===== config.mk =====
export PLATFORM = asap7
export DESIGN_NAME = csa_frame_accumulator
export DESIGN_NICKNAME = d
export VERILOG_FILES = /design/src/rtl/csa_acc_pkg.sv /design/src/rtl/csa_compress_row.sv /design/src/rtl/csa_frame_accumulator.sv
export SDC_FILE = /design/constraint.sdc
export NUM_CORES = 1
export LEC_CHECK = 0
export ABC_AREA = 0
export BUFFER_PORTS_ARGS = -buffer_cell BUFx3_ASAP7_75t_R
export CORE_ASPECT_RATIO = 1.75
export CORE_MARGIN = 0.75
export CORE_UTILIZATION = 63
export CORNER = TC
export CTS_CLUSTER_DIAMETER = 50
export CTS_CLUSTER_SIZE = 40
export DETAILED_ROUTE_END_ITERATION = 16
export HOLD_SLACK_MARGIN = 12.0
export MAX_ROUTING_LAYER = M5
export PLACE_DENSITY = 0.86
export RECOVER_POWER = 50
export SETUP_SLACK_MARGIN = 20.0
export SYNTH_ARGS = -nofsm -noshare
export SYNTH_HDL_FRONTEND = slang
export SYNTH_SLANG_ARGS = --single-unit

===== constraint.sdc =====
# times in ps, capacitances in fF
create_clock -name clk -period 580 [get_ports clk]
set_input_delay 116 -clock clk [delete_from_list [all_inputs] [get_ports clk]]
set_output_delay 116 -clock clk [all_outputs]
set_load 3 [all_outputs]

===== src/rtl/csa_acc_pkg.sv =====
`default_nettype none
// ============================================================================
//  Module      : csa_acc_pkg
//  Description : Shared types, default widths and helpers for the carry-save
//                frame accumulator.
//  Revision    : 1.0 - initial release
// ============================================================================
package csa_acc_pkg;

    // Default operand, accumulator and operand-count widths
    localparam int c_data_w = 4;
    localparam int c_acc_w  = 8;
    localparam int c_cnt_w  = 8;

    // Frame controller states
    typedef enum logic [1:0] {
        ST_ACCUM   = 2'd0,
        ST_RESOLVE = 2'd1,
        ST_OUTPUT  = 2'd2
    } state_t;

    // Saturating increment for a counter of 'width' bits (width < 32).
    // The counter sticks at its all-ones value instead of wrapping to zero.
    function automatic logic [31:0] sat_inc(input logic [31:0] cnt, input int unsigned width);
        logic [31:0] max_val;
        max_val = (32'd1 << width) - 32'd1;
        if (cnt >= max_val) begin
            return max_val;
        end
        return cnt + 32'd1;
    endfunction

endpackage
`default_nettype wire


===== src/rtl/csa_compress_row.sv =====
`default_nettype none
// ============================================================================
//  Module      : csa_compress_row
//  Description : Combinational 3:2 compressor row. Reduces three W-bit vectors
//                to a bitwise sum and a bitwise majority (carry) vector; the
//                caller applies the carry shift. With b tied to zero the row
//                degenerates into a half-adder row.
//  Revision    : 1.0 - initial release
// ============================================================================
module csa_compress_row #(
    parameter int W = 8
) (
    input  logic [W-1:0] a,
    input  logic [W-1:0] b,
    input  logic [W-1:0] c,
    output logic [W-1:0] sum,
    output logic [W-1:0] maj
);

    // Per-bit full-adder sum and carry, no propagation between bit positions
    always_comb begin
        sum = a ^ b ^ c;
        maj = (a & b) | (a & c) | (b & c);
    end

endmodule
`default_nettype wire


===== src/rtl/csa_frame_accumulator.sv =====
`default_nettype none
// ============================================================================
//  Module      : csa_frame_accumulator
//  Description : Streaming multi-operand adder. Operands are folded into a
//                carry-save running total (S,C) one per cycle; at frame end
//                the pair is resolved iteratively into a binary sum and
//                presented on a valid/ready result port with an exact
//                overflow flag and a saturating operand count.
//  Revision    : 1.0 - initial release
// ============================================================================
module csa_frame_accumulator
    import csa_acc_pkg::*;
#(
    parameter int DATA_W = c_data_w,   // must not exceed ACC_W
    parameter int ACC_W  = c_acc_w,    // at least 2
    parameter int CNT_W  = c_cnt_w     // below 32
) (
    input  logic              clk,
    input  logic              rst,
    input  logic              in_valid,
    output logic              in_ready,
    input  logic [DATA_W-1:0] in_data,
    input  logic              in_last,
    output logic              out_valid,
    input  logic              out_ready,
    output logic [ACC_W-1:0]  out_sum,
    output logic              out_ovf,
    output logic [CNT_W-1:0]  out_count
);

    state_t             r_state;
    state_t             w_state_nxt;

    logic [ACC_W-1:0]   r_s;
    logic [ACC_W-1:0]   r_c;
    logic               r_ovf;
    logic [CNT_W-1:0]   r_count;

    logic [ACC_W-1:0]   r_out_sum;
    logic               r_out_ovf;
    logic [CNT_W-1:0]   r_out_count;

    logic [ACC_W-1:0]   w_x;
    logic [ACC_W-1:0]   w_row_b;
    logic [ACC_W-1:0]   w_row_c;
    logic [ACC_W-1:0]   w_row_sum;
    logic [ACC_W-1:0]   w_row_maj;
    logic [ACC_W-1:0]   w_maj_sh;
    logic               w_maj_drop;
    logic               w_in_hs;
    logic               w_c_zero;
    logic [CNT_W-1:0]   w_cnt_inc;

    // Operand zero-extended to the accumulator width
    assign w_x = ACC_W'(in_data);

    // One shared row: full 3:2 compression (S,C,x) while accumulating,
    // half-adder (S,0,C) while resolving the carry-save pair.
    assign w_row_b = (r_state == ST_ACCUM) ? r_c : '0;
    assign w_row_c = (r_state == ST_ACCUM) ? w_x : r_c;

    csa_compress_row #(
        .W   (ACC_W)
    ) u_row (
        .a   (r_s),
        .b   (w_row_b),
        .c   (w_row_c),
        .sum (w_row_sum),
        .maj (w_row_maj)
    );

    // Carry vector moves up one weight; the MSB carry falls off the top and
    // is exactly one lost 2^ACC_W, so it is recorded as overflow.
    assign w_maj_sh   = {w_row_maj[ACC_W-2:0], 1'b0};
    assign w_maj_drop = w_row_maj[ACC_W-1];

    assign w_in_hs   = in_valid & in_ready;
    assign w_c_zero  = (r_c == '0);
    assign w_cnt_inc = CNT_W'(sat_inc(32'(r_count), CNT_W));

    // State register
    always_ff @(posedge clk or posedge rst) begin
        if (rst) begin
            r_state <= ST_ACCUM;
        end else begin
            r_state <= w_state_nxt;
        end
    end

    // Next-state and handshake outputs
    always_comb begin
        w_state_nxt = r_state;
        in_ready    = 1'b0;
        out_valid   = 1'b0;
        unique case (r_state)
            ST_ACCUM: begin
                in_ready = 1'b1;
                if (in_valid && in_last) begin
                    w_state_nxt = ST_RESOLVE;
                end
            end
            ST_RESOLVE: begin
                if (w_c_zero) begin
                    w_state_nxt = ST_OUTPUT;
                end
            end
            ST_OUTPUT: begin
                out_valid = 1'b1;
                if (out_ready) begin
                    w_state_nxt = ST_ACCUM;
                end
            end
            default: begin
                w_state_nxt = ST_ACCUM;
            end
        endcase
    end

    // Carry-save accumulation, resolution, and result capture
    always_ff @(posedge clk or posedge rst) begin
        if (rst) begin
            r_s         <= '0;
            r_c         <= '0;
            r_ovf       <= 1'b0;
            r_count     <= '0;
            r_out_sum   <= '0;
            r_out_ovf   <= 1'b0;
            r_out_count <= '0;
        end else begin
            unique case (r_state)
                ST_ACCUM: begin
                    if (w_in_hs) begin
                        r_s     <= w_row_sum;
                        r_c     <= w_maj_sh;
                        r_ovf   <= r_ovf | w_maj_drop;
                        r_count <= w_cnt_inc;
                    end
                end
                ST_RESOLVE: begin
                    if (!w_c_zero) begin
                        r_s   <= w_row_sum;
                        r_c   <= w_maj_sh;
                        r_ovf <= r_ovf | w_maj_drop;
                    end else begin
                        r_out_sum   <= r_s;
                        r_out_ovf   <= r_ovf;
                        r_out_count <= r_count;
                    end
                end
                ST_OUTPUT: begin
                    // Result registers keep their value after consumption
                    if (out_ready) begin
                        r_s     <= '0;
                        r_c     <= '0;
                        r_ovf   <= 1'b0;
                        r_count <= '0;
                    end
                end
                default: begin
                    r_s <= r_s;
                end
            endcase
        end
    end

    assign out_sum   = r_out_sum;
    assign out_ovf   = r_out_ovf;
    assign out_count = r_out_count;

endmodule
`default_nettype wire


==> impl_results.md, run 1 <==
* Clock insertion delay at the later pin of the skew report at 54 ps
* Total Die Area at approximately 80 µm²
* Boundary Pins at 28
* Leading post-synthesis cells by cell area: DFFASRHQNx1_ASAP7_75t_R (48%), OA21x2_ASAP7_75t_R (6.3%), NAND2x1_ASAP7_75t_R (5.4%)
* Global-route total usage across every layer at 11.54%
* Combinational family with the most area after synthesis: simple AND/OR/NAND/NOR gates
* Total negative slack at 0 ps
* Critical Path RT at 464 ps
* DRT antenna net count at 0
* Fin. max-slew vios at 0
* Largest net degree at the start of global routing at 44
* PortBufs at 27
* Largest fanout on the critical path at 12
* Leading post-synthesis cells by instance count: DFFASRHQNx1_ASAP7_75t_R (43), INVx1_ASAP7_75t_R (36), NAND2x1_ASAP7_75t_R (21), OA21x2_ASAP7_75t_R (21), AND3x1_ASAP7_75t_R (14)
* Router iterations before antenna repair at 4
* Iteration-0 DRC count of the detailed router at 105
* Hold crit path type: register to register
* Post-synthesis register bit count at 43
* Net count reported at finish at about 300
* Setup repair after global routing missed its margin: no
* Height of the chip at around 11 µm
* # DRC at 0
* Top-count cell post-synth: DFFASRHQNx1_ASAP7_75t_R
* Setup clock skew after layout at ~5.6 ps
* Fraction of post-synthesis cell area in the top cell type by area at around 48%
* Final critical-path share of the clock period at 63.99%
* Clock Tree Root: BUFx2_ASAP7_75t_R
* Effective utilization at floorplan at 65.07%
* Share of layout cells above drive strength 1 at between 30 and 40%
* Clock Pin Slew Worst Setup and Hold Paths at about 37 ps
* Slew at the pin closest to its max-slew limit at between 150 and 200 ps
* Number of endpoints failing setup at the final stage at 0
* Number of buffers inserted for hold repair after clock tree synthesis at 0
* Total half-perimeter wirelength after legalization and detailed placement at 398.9 µm
* Clock Path Buffers at 2
* Final Hold Violating Endpoints at 0
* Area of the placeable core at 52.05 µm²
* Number of buffers created by CTS at 5
* Headroom to the max-slew limit at around 43%
* Pre-CTS setup slack at 271.8 ps
* Setup crit end kind: primary output
* Number of warning messages in the yosys log at 1
* Area occupied by registers at 16.30 µm²
* Area occupied by multi-input gates at approximately 15 µm²
* Clock tree from TritonCTS: done
* Arithmetic-cell share of the synthesized area counting full adders, half adders and majority gates at 1.162%
* Ys flop type: DFFASRHQNx1_ASAP7_75t_R
* H-Tree Level Count at 2
* Routability congestion estimate from global placement at ~0.57
* Per-cell via count in the routed design at between 5 and 6
* Min cycle time layout at 371.2 ps
* Final Routed Wirelength at 530 µm
* Count of distinct cell types in the synthesized netlist at 37
* Synthesized netlist cell count at approximately 220
* Clock Sinks at 43
* Worst voltage drop across the vdd grid at 5.771 mV
* Startpoint kind of the worst setup timing path: register
* Via count of the first global-routing pass at 2127
* Compound-Gate Fraction of Synth Area at between 10% and 20%
* Post-synthesis cell area at 33.87 µm²
* Post-CTS Repair Setup Buffers at 0
* Worst setup slack after layout at 208.8 ps
* Worst Path Class, Setup: register to primary output
* X dimension of the die at 7.042 µm
* Total power per unit cell area at approximately 12000 nW/µm²
* Antenna fix cells at 0
* Xor and xnor area share after synthesis at 3.315%
* Global route total overflow at 0
* Area added between synthesis and finish at 18.08%
* Library cell with the largest summed area after synthesis: DFFASRHQNx1_ASAP7_75t_R
* Share of synthesized registers carrying an async set or reset at between 90% and 100%
* Number of violations of the max-capacitance limit at 0
* Arrival time reported for the critical path endpoint at 255 ps
* Avg Synthesized Cell Area at 0.1519 µm²
* Post-CTS Resized at 0
* Area fraction in and, or, nand and nor cells after synthesis at 19.80%
* Total power after layout at 0.4841 mW
* Number of fillers in the final layout at 290
* Post-synthesis sequential area ratio at 48.13%
* F_max at around 2700 MHz
* Number of rows created at floorplan at 35
* Leakage at 25.18 nW
* Wire length of the first global-routing pass at 911 µm
* Routed length per instance at 1.468 µm
* Vias at 2138
* Run status: finished clean
## metal layers
layer / vias up / wire (µm) / GRT usage [%]
M2: 1207 / 186 / 17.48
M1: 834 / - / -
M3: 85 / 304 / 20.59
M7: - / 0 / -
M5: 0 / 10 / 2.396
M6: 0 / 0 / -
M4: 12 / 29 / 2.235
## layout by cell type (no fill, tap or decap), types with 3 or more instances in the layout
cell | synthesis | layout
OA31x2_ASAP7_75t_R | 3 | 3
BUFx2_ASAP7_75t_R | 3 | 11
XOR2x2_ASAP7_75t_R | 3 | 3
OA21x2_ASAP7_75t_R | 21 | 21
OR4x1_ASAP7_75t_R | 4 | 4
OR2x2_ASAP7_75t_R | 4 | 4
XNOR2x2_ASAP7_75t_R | 4 | 4
MAJx2_ASAP7_75t_R | 3 | 3
OA211x2_ASAP7_75t_R | 4 | 4
AND2x2_ASAP7_75t_R | 6 | 6
OAI21x1_ASAP7_75t_R | 6 | 6
NAND2x1_ASAP7_75t_R | 21 | 21
NOR2x1_ASAP7_75t_R | 3 | 3
BUFx3_ASAP7_75t_R | 2 | 22
AND3x1_ASAP7_75t_R | 14 | 14
TIEHIx1_ASAP7_75t_R | 1 | 43
OA22x2_ASAP7_75t_R | 3 | 3
BUFx10_ASAP7_75t_R | 0 | 3
AND5x1_ASAP7_75t_R | 3 | 3
INVx1_ASAP7_75t_R | 36 | 37
OR3x1_ASAP7_75t_R | 8 | 8
OAI22x1_ASAP7_75t_R | 7 | 7
DFFASRHQNx1_ASAP7_75t_R | 43 | 43
## per-stage QoR
stage	util [%]	hold slack [ps]	area (µm²)	instances
after detailed placement	75.18	61.49	39.13	353
final	76.83	58.72	39.99	361
after CTS	77.06	59.46	40.11	361
after floorplan	-	58.62	35.71	265
after global placement	75.18	60.27	39.13	353
after global routing	76.83	61.30	39.99	361
## registers in the layout (all words and copies together) (netlist names)
name and flops:
out_count 8, out_sum 8, r_count 8, r_s 8, r_c 7, r_state 2, out_ovf 1, r_ovf 1
## power breakdown
group          internal [mW]  switching (mW)  total (mW)
registers              0.138          0.0419       0.180
clock network         0.0304          0.0276      0.0579
logic                  0.124           0.121       0.246
## path summary, 6_finish.rpt
kind | slack [ps] | depth (start not counted) | end | from
worst min register to register | 59 | 1 | r_ovf$_DFFE_PP0P_ | r_ovf$_DFFE_PP0P_
min in group asynchronous | 116 | 3 | r_s[4]$_DFFE_PP0P_ | rst
worst max register to register | 236 | 3 | out_count[6]$_DFFE_PP0P_ | r_state[0]$_DFFE_PP0P_
worst max-delay path | 209 | 3 | out_valid | r_state[1]$_DFFE_PP0P_
max in group asynchronous | 425 | 3 | r_s[0]$_DFFE_PP0P_ | rst
worst min-delay path | 59 | 1 | r_ovf$_DFFE_PP0P_ | r_ovf$_DFFE_PP0P_
## cell type report
cell class                 count  share of cell area [%]
multi-input combinational    132                   37.04
tap                           70                   5.104
timing repair buffer          28                   5.906
tie                           43                   4.703
clock buffer                   8                   2.443
inverter                      37                   4.047
sequential                    43                   40.76
## cell families (layout without fill, tap and decap cells)
group | after synthesis | count (layout)
AND/OR/NAND/NOR | 71 | 71
AO/OA/AOI/OAI | 51 | 51
buffers and inverters | 47 | 73
flip-flops | 43 | 43
XOR/XNOR | 7 | 7
adder cells (fa/ha/maj) | 3 | 3
other | 1 | 43
## critical path: stages (launching register included)
cell and delay (ps):
DFFASRHQNx1_ASAP7_75t_R 106, INVx1_ASAP7_75t_R 42, AND2x2_ASAP7_75t_R 31, BUFx3_ASAP7_75t_R 21
Note: power is estimated with default switching activity, not from simulation.
==> run 2, diff against run 1 <==
--- a/config.mk
+++ b/config.mk
@@ -9,14 +9,14 @@
 export BUFFER_PORTS_ARGS = -buffer_cell BUFx3_ASAP7_75t_R
 export CORE_ASPECT_RATIO = 1.75
 export CORE_MARGIN = 0.75
-export CORE_UTILIZATION = 63
+export CORE_UTILIZATION = 59
 export CORNER = TC
 export CTS_CLUSTER_DIAMETER = 50
 export CTS_CLUSTER_SIZE = 40
 export DETAILED_ROUTE_END_ITERATION = 16
 export HOLD_SLACK_MARGIN = 12.0
 export MAX_ROUTING_LAYER = M5
-export PLACE_DENSITY = 0.86
+export PLACE_DENSITY = 0.82
 export RECOVER_POWER = 50
 export SETUP_SLACK_MARGIN = 20.0
 export SYNTH_ARGS = -nofsm -noshare
==> constraint.sdc (replaced) <==
# times in ps, capacitances in fF
create_clock -name clk -period 350 [get_ports clk]
set_input_delay 70 -clock clk [delete_from_list [all_inputs] [get_ports clk]]
set_output_delay 70 -clock clk [all_outputs]
set_load 3 [all_outputs]
==> impl_results.md, run 2 (same netlist as run 1, synthesis figures left out) <==
* Clock Pin Slew Worst Setup and Hold Paths at 39 ps
* Hold crit path type: input pin to register
* Per-cell via count in the routed design at 5.871
* Total negative slack at 0 ps
* Clock tree from TritonCTS: done
* Total Die Area at 83.27 µm²
* Number of violations of the max-capacitance limit at 0
* Routability congestion estimate from global placement at 0.5690
* M3 wirelength from detailed routing at 302 µm
* Worst hold path cell count at 2
* Net count reported at finish at about 300
* Final Routed Wirelength at 536 µm
* Effective utilization at floorplan at about three fifths
* Most frequent cells in the layout: DFFASRHQNx1_ASAP7_75t_R (43), TIEHIx1_ASAP7_75t_R (43), INVx1_ASAP7_75t_R (36)
* Worst voltage drop across the vdd grid at around 9.5 mV
* Routed length per instance at 1.473 µm
* Area of the placeable core at 55.11 µm²
* Final critical-path share of the clock period at 91.23%
* Area occupied by multi-input gates at ~15 µm²
* Clock Tree Root: BUFx2_ASAP7_75t_R
* Global-route total usage across every layer at 11.00%
* Setup clock skew after layout at 5.378 ps
* M4 layer usage reported by global route at 2.018%
* Iteration-0 DRC count of the detailed router at 83
* Reg-to-reg slack, setup at between 40 and 50 ps
* Via count of the first global-routing pass at approximately 2100
* Global route total overflow at 0
* Worst setup slack after layout at 30.69 ps
* Arrival time reported for the critical path endpoint at 249 ps
* Boundary Pins at 28
* Delay contributed by the slowest stage of the critical path at 103 ps
* Number of fillers in the final layout at slightly below 300
* Total power per unit cell area at 19440 nW/µm²
* Number of endpoints failing setup at the final stage at 0
* Clock Path Buffers at 2
* Portion of total power attributed to combinational logic at 53.6%
* Vias at 2137
* Area occupied by registers at 16.30 µm²
* Slew at the pin closest to its max-slew limit at 186.5 ps
* Number of rows created at floorplan at 36
* Hold slack final at 37.78 ps
* Most utilized layer in the global route result: M3
* Setup repair after global routing missed its margin: no
* Sequential Power Share at 38.1%
* Startpoint of the most critical hold path: in_last
* Run status: finished clean
* Leakage at 24.70 nW
* PortBufs at 27
* Start of the worst register-to-register path: r_state[1]$_DFFE_PP0P_
* Number of buffers inserted for hold repair after clock tree synthesis at 0
* Slowest cell on the critical path: DFFASRHQNx1_ASAP7_75t_R
* Startpoint kind of the worst setup timing path: register
* Min cycle time layout at roughly 320 ps
* Reg2Reg Capture Point: r_ovf$_DFFE_PP0P_
* Clock insertion delay at the later pin of the skew report at 54 ps
* Net Sw Frac at 41.17%
* Fin. max-slew vios at 0
* Total power after layout at between 0.7 and 0.8 mW
* Internal Pwr Total at 0.4549 mW
* Critical Path RT at between 200 and 300 ps
* Router iterations before antenna repair at 3
* Clock Sinks at 43
* Worst Path Class, Setup: register to primary output
* Largest net degree at the start of global routing at 44
* # DRC at 0
* Psw at 0.3184 mW
* Largest delay contributor family on the critical path: flip-flops
* GR Util M3 at 18.69%
* Post-CTS Resized at 0
* Total half-perimeter wirelength after legalization and detailed placement at between 300 and 400 µm
* Detailed-routed wire length on M4 at ~32 µm
* Area added between synthesis and finish at 17.44%
* M2 routing resource usage after global routing at 18.03%
* Final Hold Violating Endpoints at 0
* Number of buffer and inverter instances along the worst setup path at 2
* Length in cells of the worst reg-to-reg path at 4
* F_max at 3132 MHz
* DRT antenna net count at 0
* Height of the chip at approximately 12 µm
* Post-CTS Repair Setup Buffers at 0
* Critical-path cell list: INVx1 > AND2x2 > BUFx3
* Number of buffers created by CTS at 5
* Antenna fix cells at 0
* Wire length of the first global-routing pass at around 900 µm
* Headroom to the max-slew limit at a little over two fifths
* Share of layout cells above drive strength 1 at 33.22%
* Setup crit end kind: primary output
* X dimension of the die at just over 7 µm
* Endpoint of the worst hold path: r_state[0]$_DFFE_PP0P_
* Pre-CTS setup slack at ~50 ps
* Clock network power share at under 10%
* H-Tree Level Count at 2
* Largest fanout on the critical path at 12
* WL M2 at 190 µm
==> run 2: worst max path at each step <==
stage,start,end,slack [ps],cells after the start
3_3_place_gp,r_state[1]$_DFFE_PP0P_,r_ovf$_DFFE_PP0P_,57,4
5_1_grt,r_state[1]$_DFFE_PP0P_,out_valid,20,3
2_1_floorplan,r_state[1]$_DFFE_PP0P_,r_c[1]$_DFFE_PP0P_,93,5
4_1_cts,r_state[1]$_DFFE_PP0P_,out_valid,31,3
6_report,r_state[1]$_DFFE_PP0P_,out_valid,31,3
3_5_place_dp,r_state[1]$_DFFE_PP0P_,r_ovf$_DFFE_PP0P_,49,4
==> run 2: cell type report <==
| cell class | count | area share (%) |
|---|---|---|
| flip-flops and latches | 43 | 40.98 |
| multi-input cells | 132 | 37.24 |
| repair buffers | 30 | 6.342 |
| well taps | 72 | 5.279 |
| tie cells | 43 | 4.729 |
| inverters | 37 | 4.142 |
| clock buffers | 6 | 1.100 |
| clock inverters | 1 | 0.1833 |
==> run 2: power by group through the flow <==
stage               clock network (mW)  logic [mW]  registers, mW
floorplan                            0       0.370          0.282
global placement                     0       0.415          0.299
detailed placement                   0       0.421          0.300
CTS                             0.0652       0.422          0.295
global route                    0.0684       0.434          0.300
finish                          0.0639       0.415          0.295
==> run 2: layer usage <==
metal,share of wire (%),vias to the layer above
M2,35,1189
M3,56,100
M6,0,0
M7,0,-
M1,-,837
M5,1.9,0
M4,6.0,11
==> run 2: stage by stage <==
| step | util [%] | std cells | cell area (µm²) |
|---|---|---|---|
| floorplan | - | 265 | 35.71 |
| global placement | 71.53 | 357 | 39.42 |
| detailed placement | 71.53 | 357 | 39.42 |
| CTS | 72.46 | 364 | 39.93 |
| global route | 72.17 | 364 | 39.77 |
| finish | 72.17 | 364 | 39.77 |
==> run 3, diff against run 2 <==
--- a/config.mk
+++ b/config.mk
@@ -6,7 +6,7 @@
 export NUM_CORES = 1
 export LEC_CHECK = 0
 export ABC_AREA = 0
-export BUFFER_PORTS_ARGS = -buffer_cell BUFx3_ASAP7_75t_R
+export BUFFER_PORTS_ARGS = -buffer_cell BUFx2_ASAP7_75t_R
 export CORE_ASPECT_RATIO = 1.75
 export CORE_MARGIN = 0.75
 export CORE_UTILIZATION = 59
@@ -14,7 +14,7 @@
 export CTS_CLUSTER_DIAMETER = 50
 export CTS_CLUSTER_SIZE = 40
 export DETAILED_ROUTE_END_ITERATION = 16
-export HOLD_SLACK_MARGIN = 12.0
+export HOLD_SLACK_MARGIN = 6.0
 export MAX_ROUTING_LAYER = M5
 export PLACE_DENSITY = 0.82
 export RECOVER_POWER = 50
==> impl_results.md, run 3 (same netlist as run 1, synthesis figures left out) <==
* Run status: finished clean
* Largest fanout on the critical path at 10
* Pre-CTS setup slack at 57.87 ps
* Number of violations of the max-capacitance limit at 0
* Clock insertion delay at the later pin of the skew report at 55 ps
* Critical Path RT at 384 ps
* Startpoint kind of the worst setup timing path: register
* Routed length per instance at 1.488 µm
* Net count reported at finish at 303
* Iteration-0 DRC count of the detailed router at 51
* Number of buffer and inverter instances along the worst setup path at 1
* Total power per unit cell area at 19650 nW/µm²
* Via count of the first global-routing pass at 2079
* Routability congestion estimate from global placement at 0.5742
* Share of the core filled with cells at 72.54%
* WL M2 at 185 µm
* Reg-to-reg slack, setup at around 53 ps
* Height of the chip at around 12 µm
* Most frequent cells in the layout: DFFASRHQNx1_ASAP7_75t_R (43), TIEHIx1_ASAP7_75t_R (43), INVx1_ASAP7_75t_R (36)
* Total negative slack at 0 ps
* Antenna fix cells at 0
* Area added between synthesis and finish at 18.04%
* Final Routed Wirelength at 546 µm
* M3 wirelength from detailed routing at 312 µm
* CP startpoint: r_state[0]$_DFFE_PP0P_
* Effective utilization at floorplan at 61.45%
* PortBufs at 27
* Clock Sinks at 43
* H-Tree Level Count at 2
* Slew at the pin closest to its max-slew limit at 180.8 ps
* Post-CTS Repair Setup Buffers at 0
* Number of endpoints failing setup at the final stage at 0
* # DRC at 0
* Final Hold Violating Endpoints at 0
* Min cycle time layout at 297.0 ps
* Worst Path Class, Setup: register to register
* Final critical-path share of the clock period at 84.85%
* Router iterations before antenna repair at 3
* Clock Path Buffers at 2
* Clock Tree Root: BUFx2_ASAP7_75t_R
* Setup repair after global routing missed its margin: no
* Wire length of the first global-routing pass at 929 µm
* DRT antenna net count at 0
* Area of the placeable core at 55.11 µm²
* Largest net degree at the start of global routing at between 40 and 50
* Number of fillers in the final layout at 308
* X dimension of the die at about 7.2 µm
* Critical-path cell list: INVx3 > AOI211x1 > NOR2x2 > OAI22x1
* Clock Pin Slew Worst Setup and Hold Paths at around 37 ps
* Total Die Area at 83.27 µm²
* F_max at 3367 MHz
* Number of rows created at floorplan at 36
* Hold crit path type: input pin to register
* Global-route total usage across every layer at 11.30%
* Number of buffers created by CTS at 5
* Clock tree from TritonCTS: done
* Post-CTS Resized at 0
* Startpoint of the most critical hold path: in_last
* Setup crit end kind: register
* Slowest cell on the critical path: DFFASRHQNx1_ASAP7_75t_R
* Arrival time reported for the critical path endpoint at approximately 330 ps
* Share of layout cells above drive strength 1 at between 30 and 40%
* Global route total overflow at 0
* Fin. max-slew vios at 0
* Per-cell via count in the routed design at 5.837
* Worst voltage drop across the vdd grid at 9.022 mV
* Vias at about 2100
* Boundary Pins at 28
* Setup clock skew after layout at between 5 and 6 ps
* Largest delay contributor family on the critical path: flip-flops
* Total half-perimeter wirelength after legalization and detailed placement at 407.4 µm
* Detailed-routed wire length on M4 at about 35 µm
* Start of the worst register-to-register path: r_state[0]$_DFFE_PP0P_
* Delay contributed by the slowest stage of the critical path at 102 ps
* Number of buffers inserted for hold repair after clock tree synthesis at 0
* Leakage at 24.85 nW
* Worst setup slack after layout at 53.01 ps
* Headroom to the max-slew limit at 43.51%
## run 3: changes by cell type in the layout (fill, tap and decap cells not counted)
cell               change
BUFx3_ASAP7_75t_R     -15
BUFx8_ASAP7_75t_R      +2
BUFx2_ASAP7_75t_R     +17
INVx3_ASAP7_75t_R      -1
## run 3: power breakdown
group,total [mW],internal (mW),switching [mW]
clock,0.0813,0.0364,0.0448
combinational,0.410,0.202,0.208
sequential,0.294,0.229,0.0647
## run 3: worst paths after layout
| check | endpoint | cells after the start |
|---|---|---|
| hold / removal | r_state[0]$_DFFE_PP0P_ | 2 |
| hold reg to reg | r_ovf$_DFFE_PP0P_ | 1 |
| setup / recovery | r_c[1]$_DFFE_PP0P_ | 4 |
| min in group asynchronous | out_count[2]$_DFFE_PP0P_ | 3 |
| setup reg to reg | r_c[1]$_DFFE_PP0P_ | 4 |
| max in group asynchronous | out_count[6]$_DFFE_PP0P_ | 3 |
## run 3: stage by stage
stage,area [µm²],hold slack (ps),cells,power (mW)
2_1_floorplan,35.71,58.62,265,0.6523
3_3_place_gp,39.21,60.30,359,0.7044
3_5_place_dp,39.21,60.69,359,0.7099
4_1_cts,39.99,39.32,367,0.7886
5_1_grt,39.98,35.77,367,0.8158
6_report,39.98,39.67,367,0.7855
## run 3: metal layers
layer | up-vias | part of all wire (%) | global-route usage, %
M6 | 0 | 0 | -
M5 | 0 | 2.2 | 2.693
M4 | 14 | 6.4 | 2.121
M1 | 842 | - | -
M7 | - | 0 | -
M3 | 93 | 57 | 18.98
M2 | 1193 | 34 | 18.33
## run 3: area by class of cell
cell class | instances | area [µm²] | area share (%)
Timing Repair Buffer | 32 | 2.449 | 6.127
Clock buffer | 8 | 0.7873 | 1.969
Tie cell | 43 | 1.881 | 4.705
Tap cell | 72 | 2.100 | 5.252
Multi-Input combinational cell | 132 | 14.81 | 37.05
Sequential cell | 43 | 16.30 | 40.77
Inverter | 37 | 1.648 | 4.121
## run 3: worst reg2reg max path: stages (launching register included)
cell and delay, ps:
DFFASRHQNx1_ASAP7_75t_R 102, INVx3_ASAP7_75t_R 33, AOI211x1_ASAP7_75t_R 63, NOR2x2_ASAP7_75t_R 54
OAI22x1_ASAP7_75t_R 24
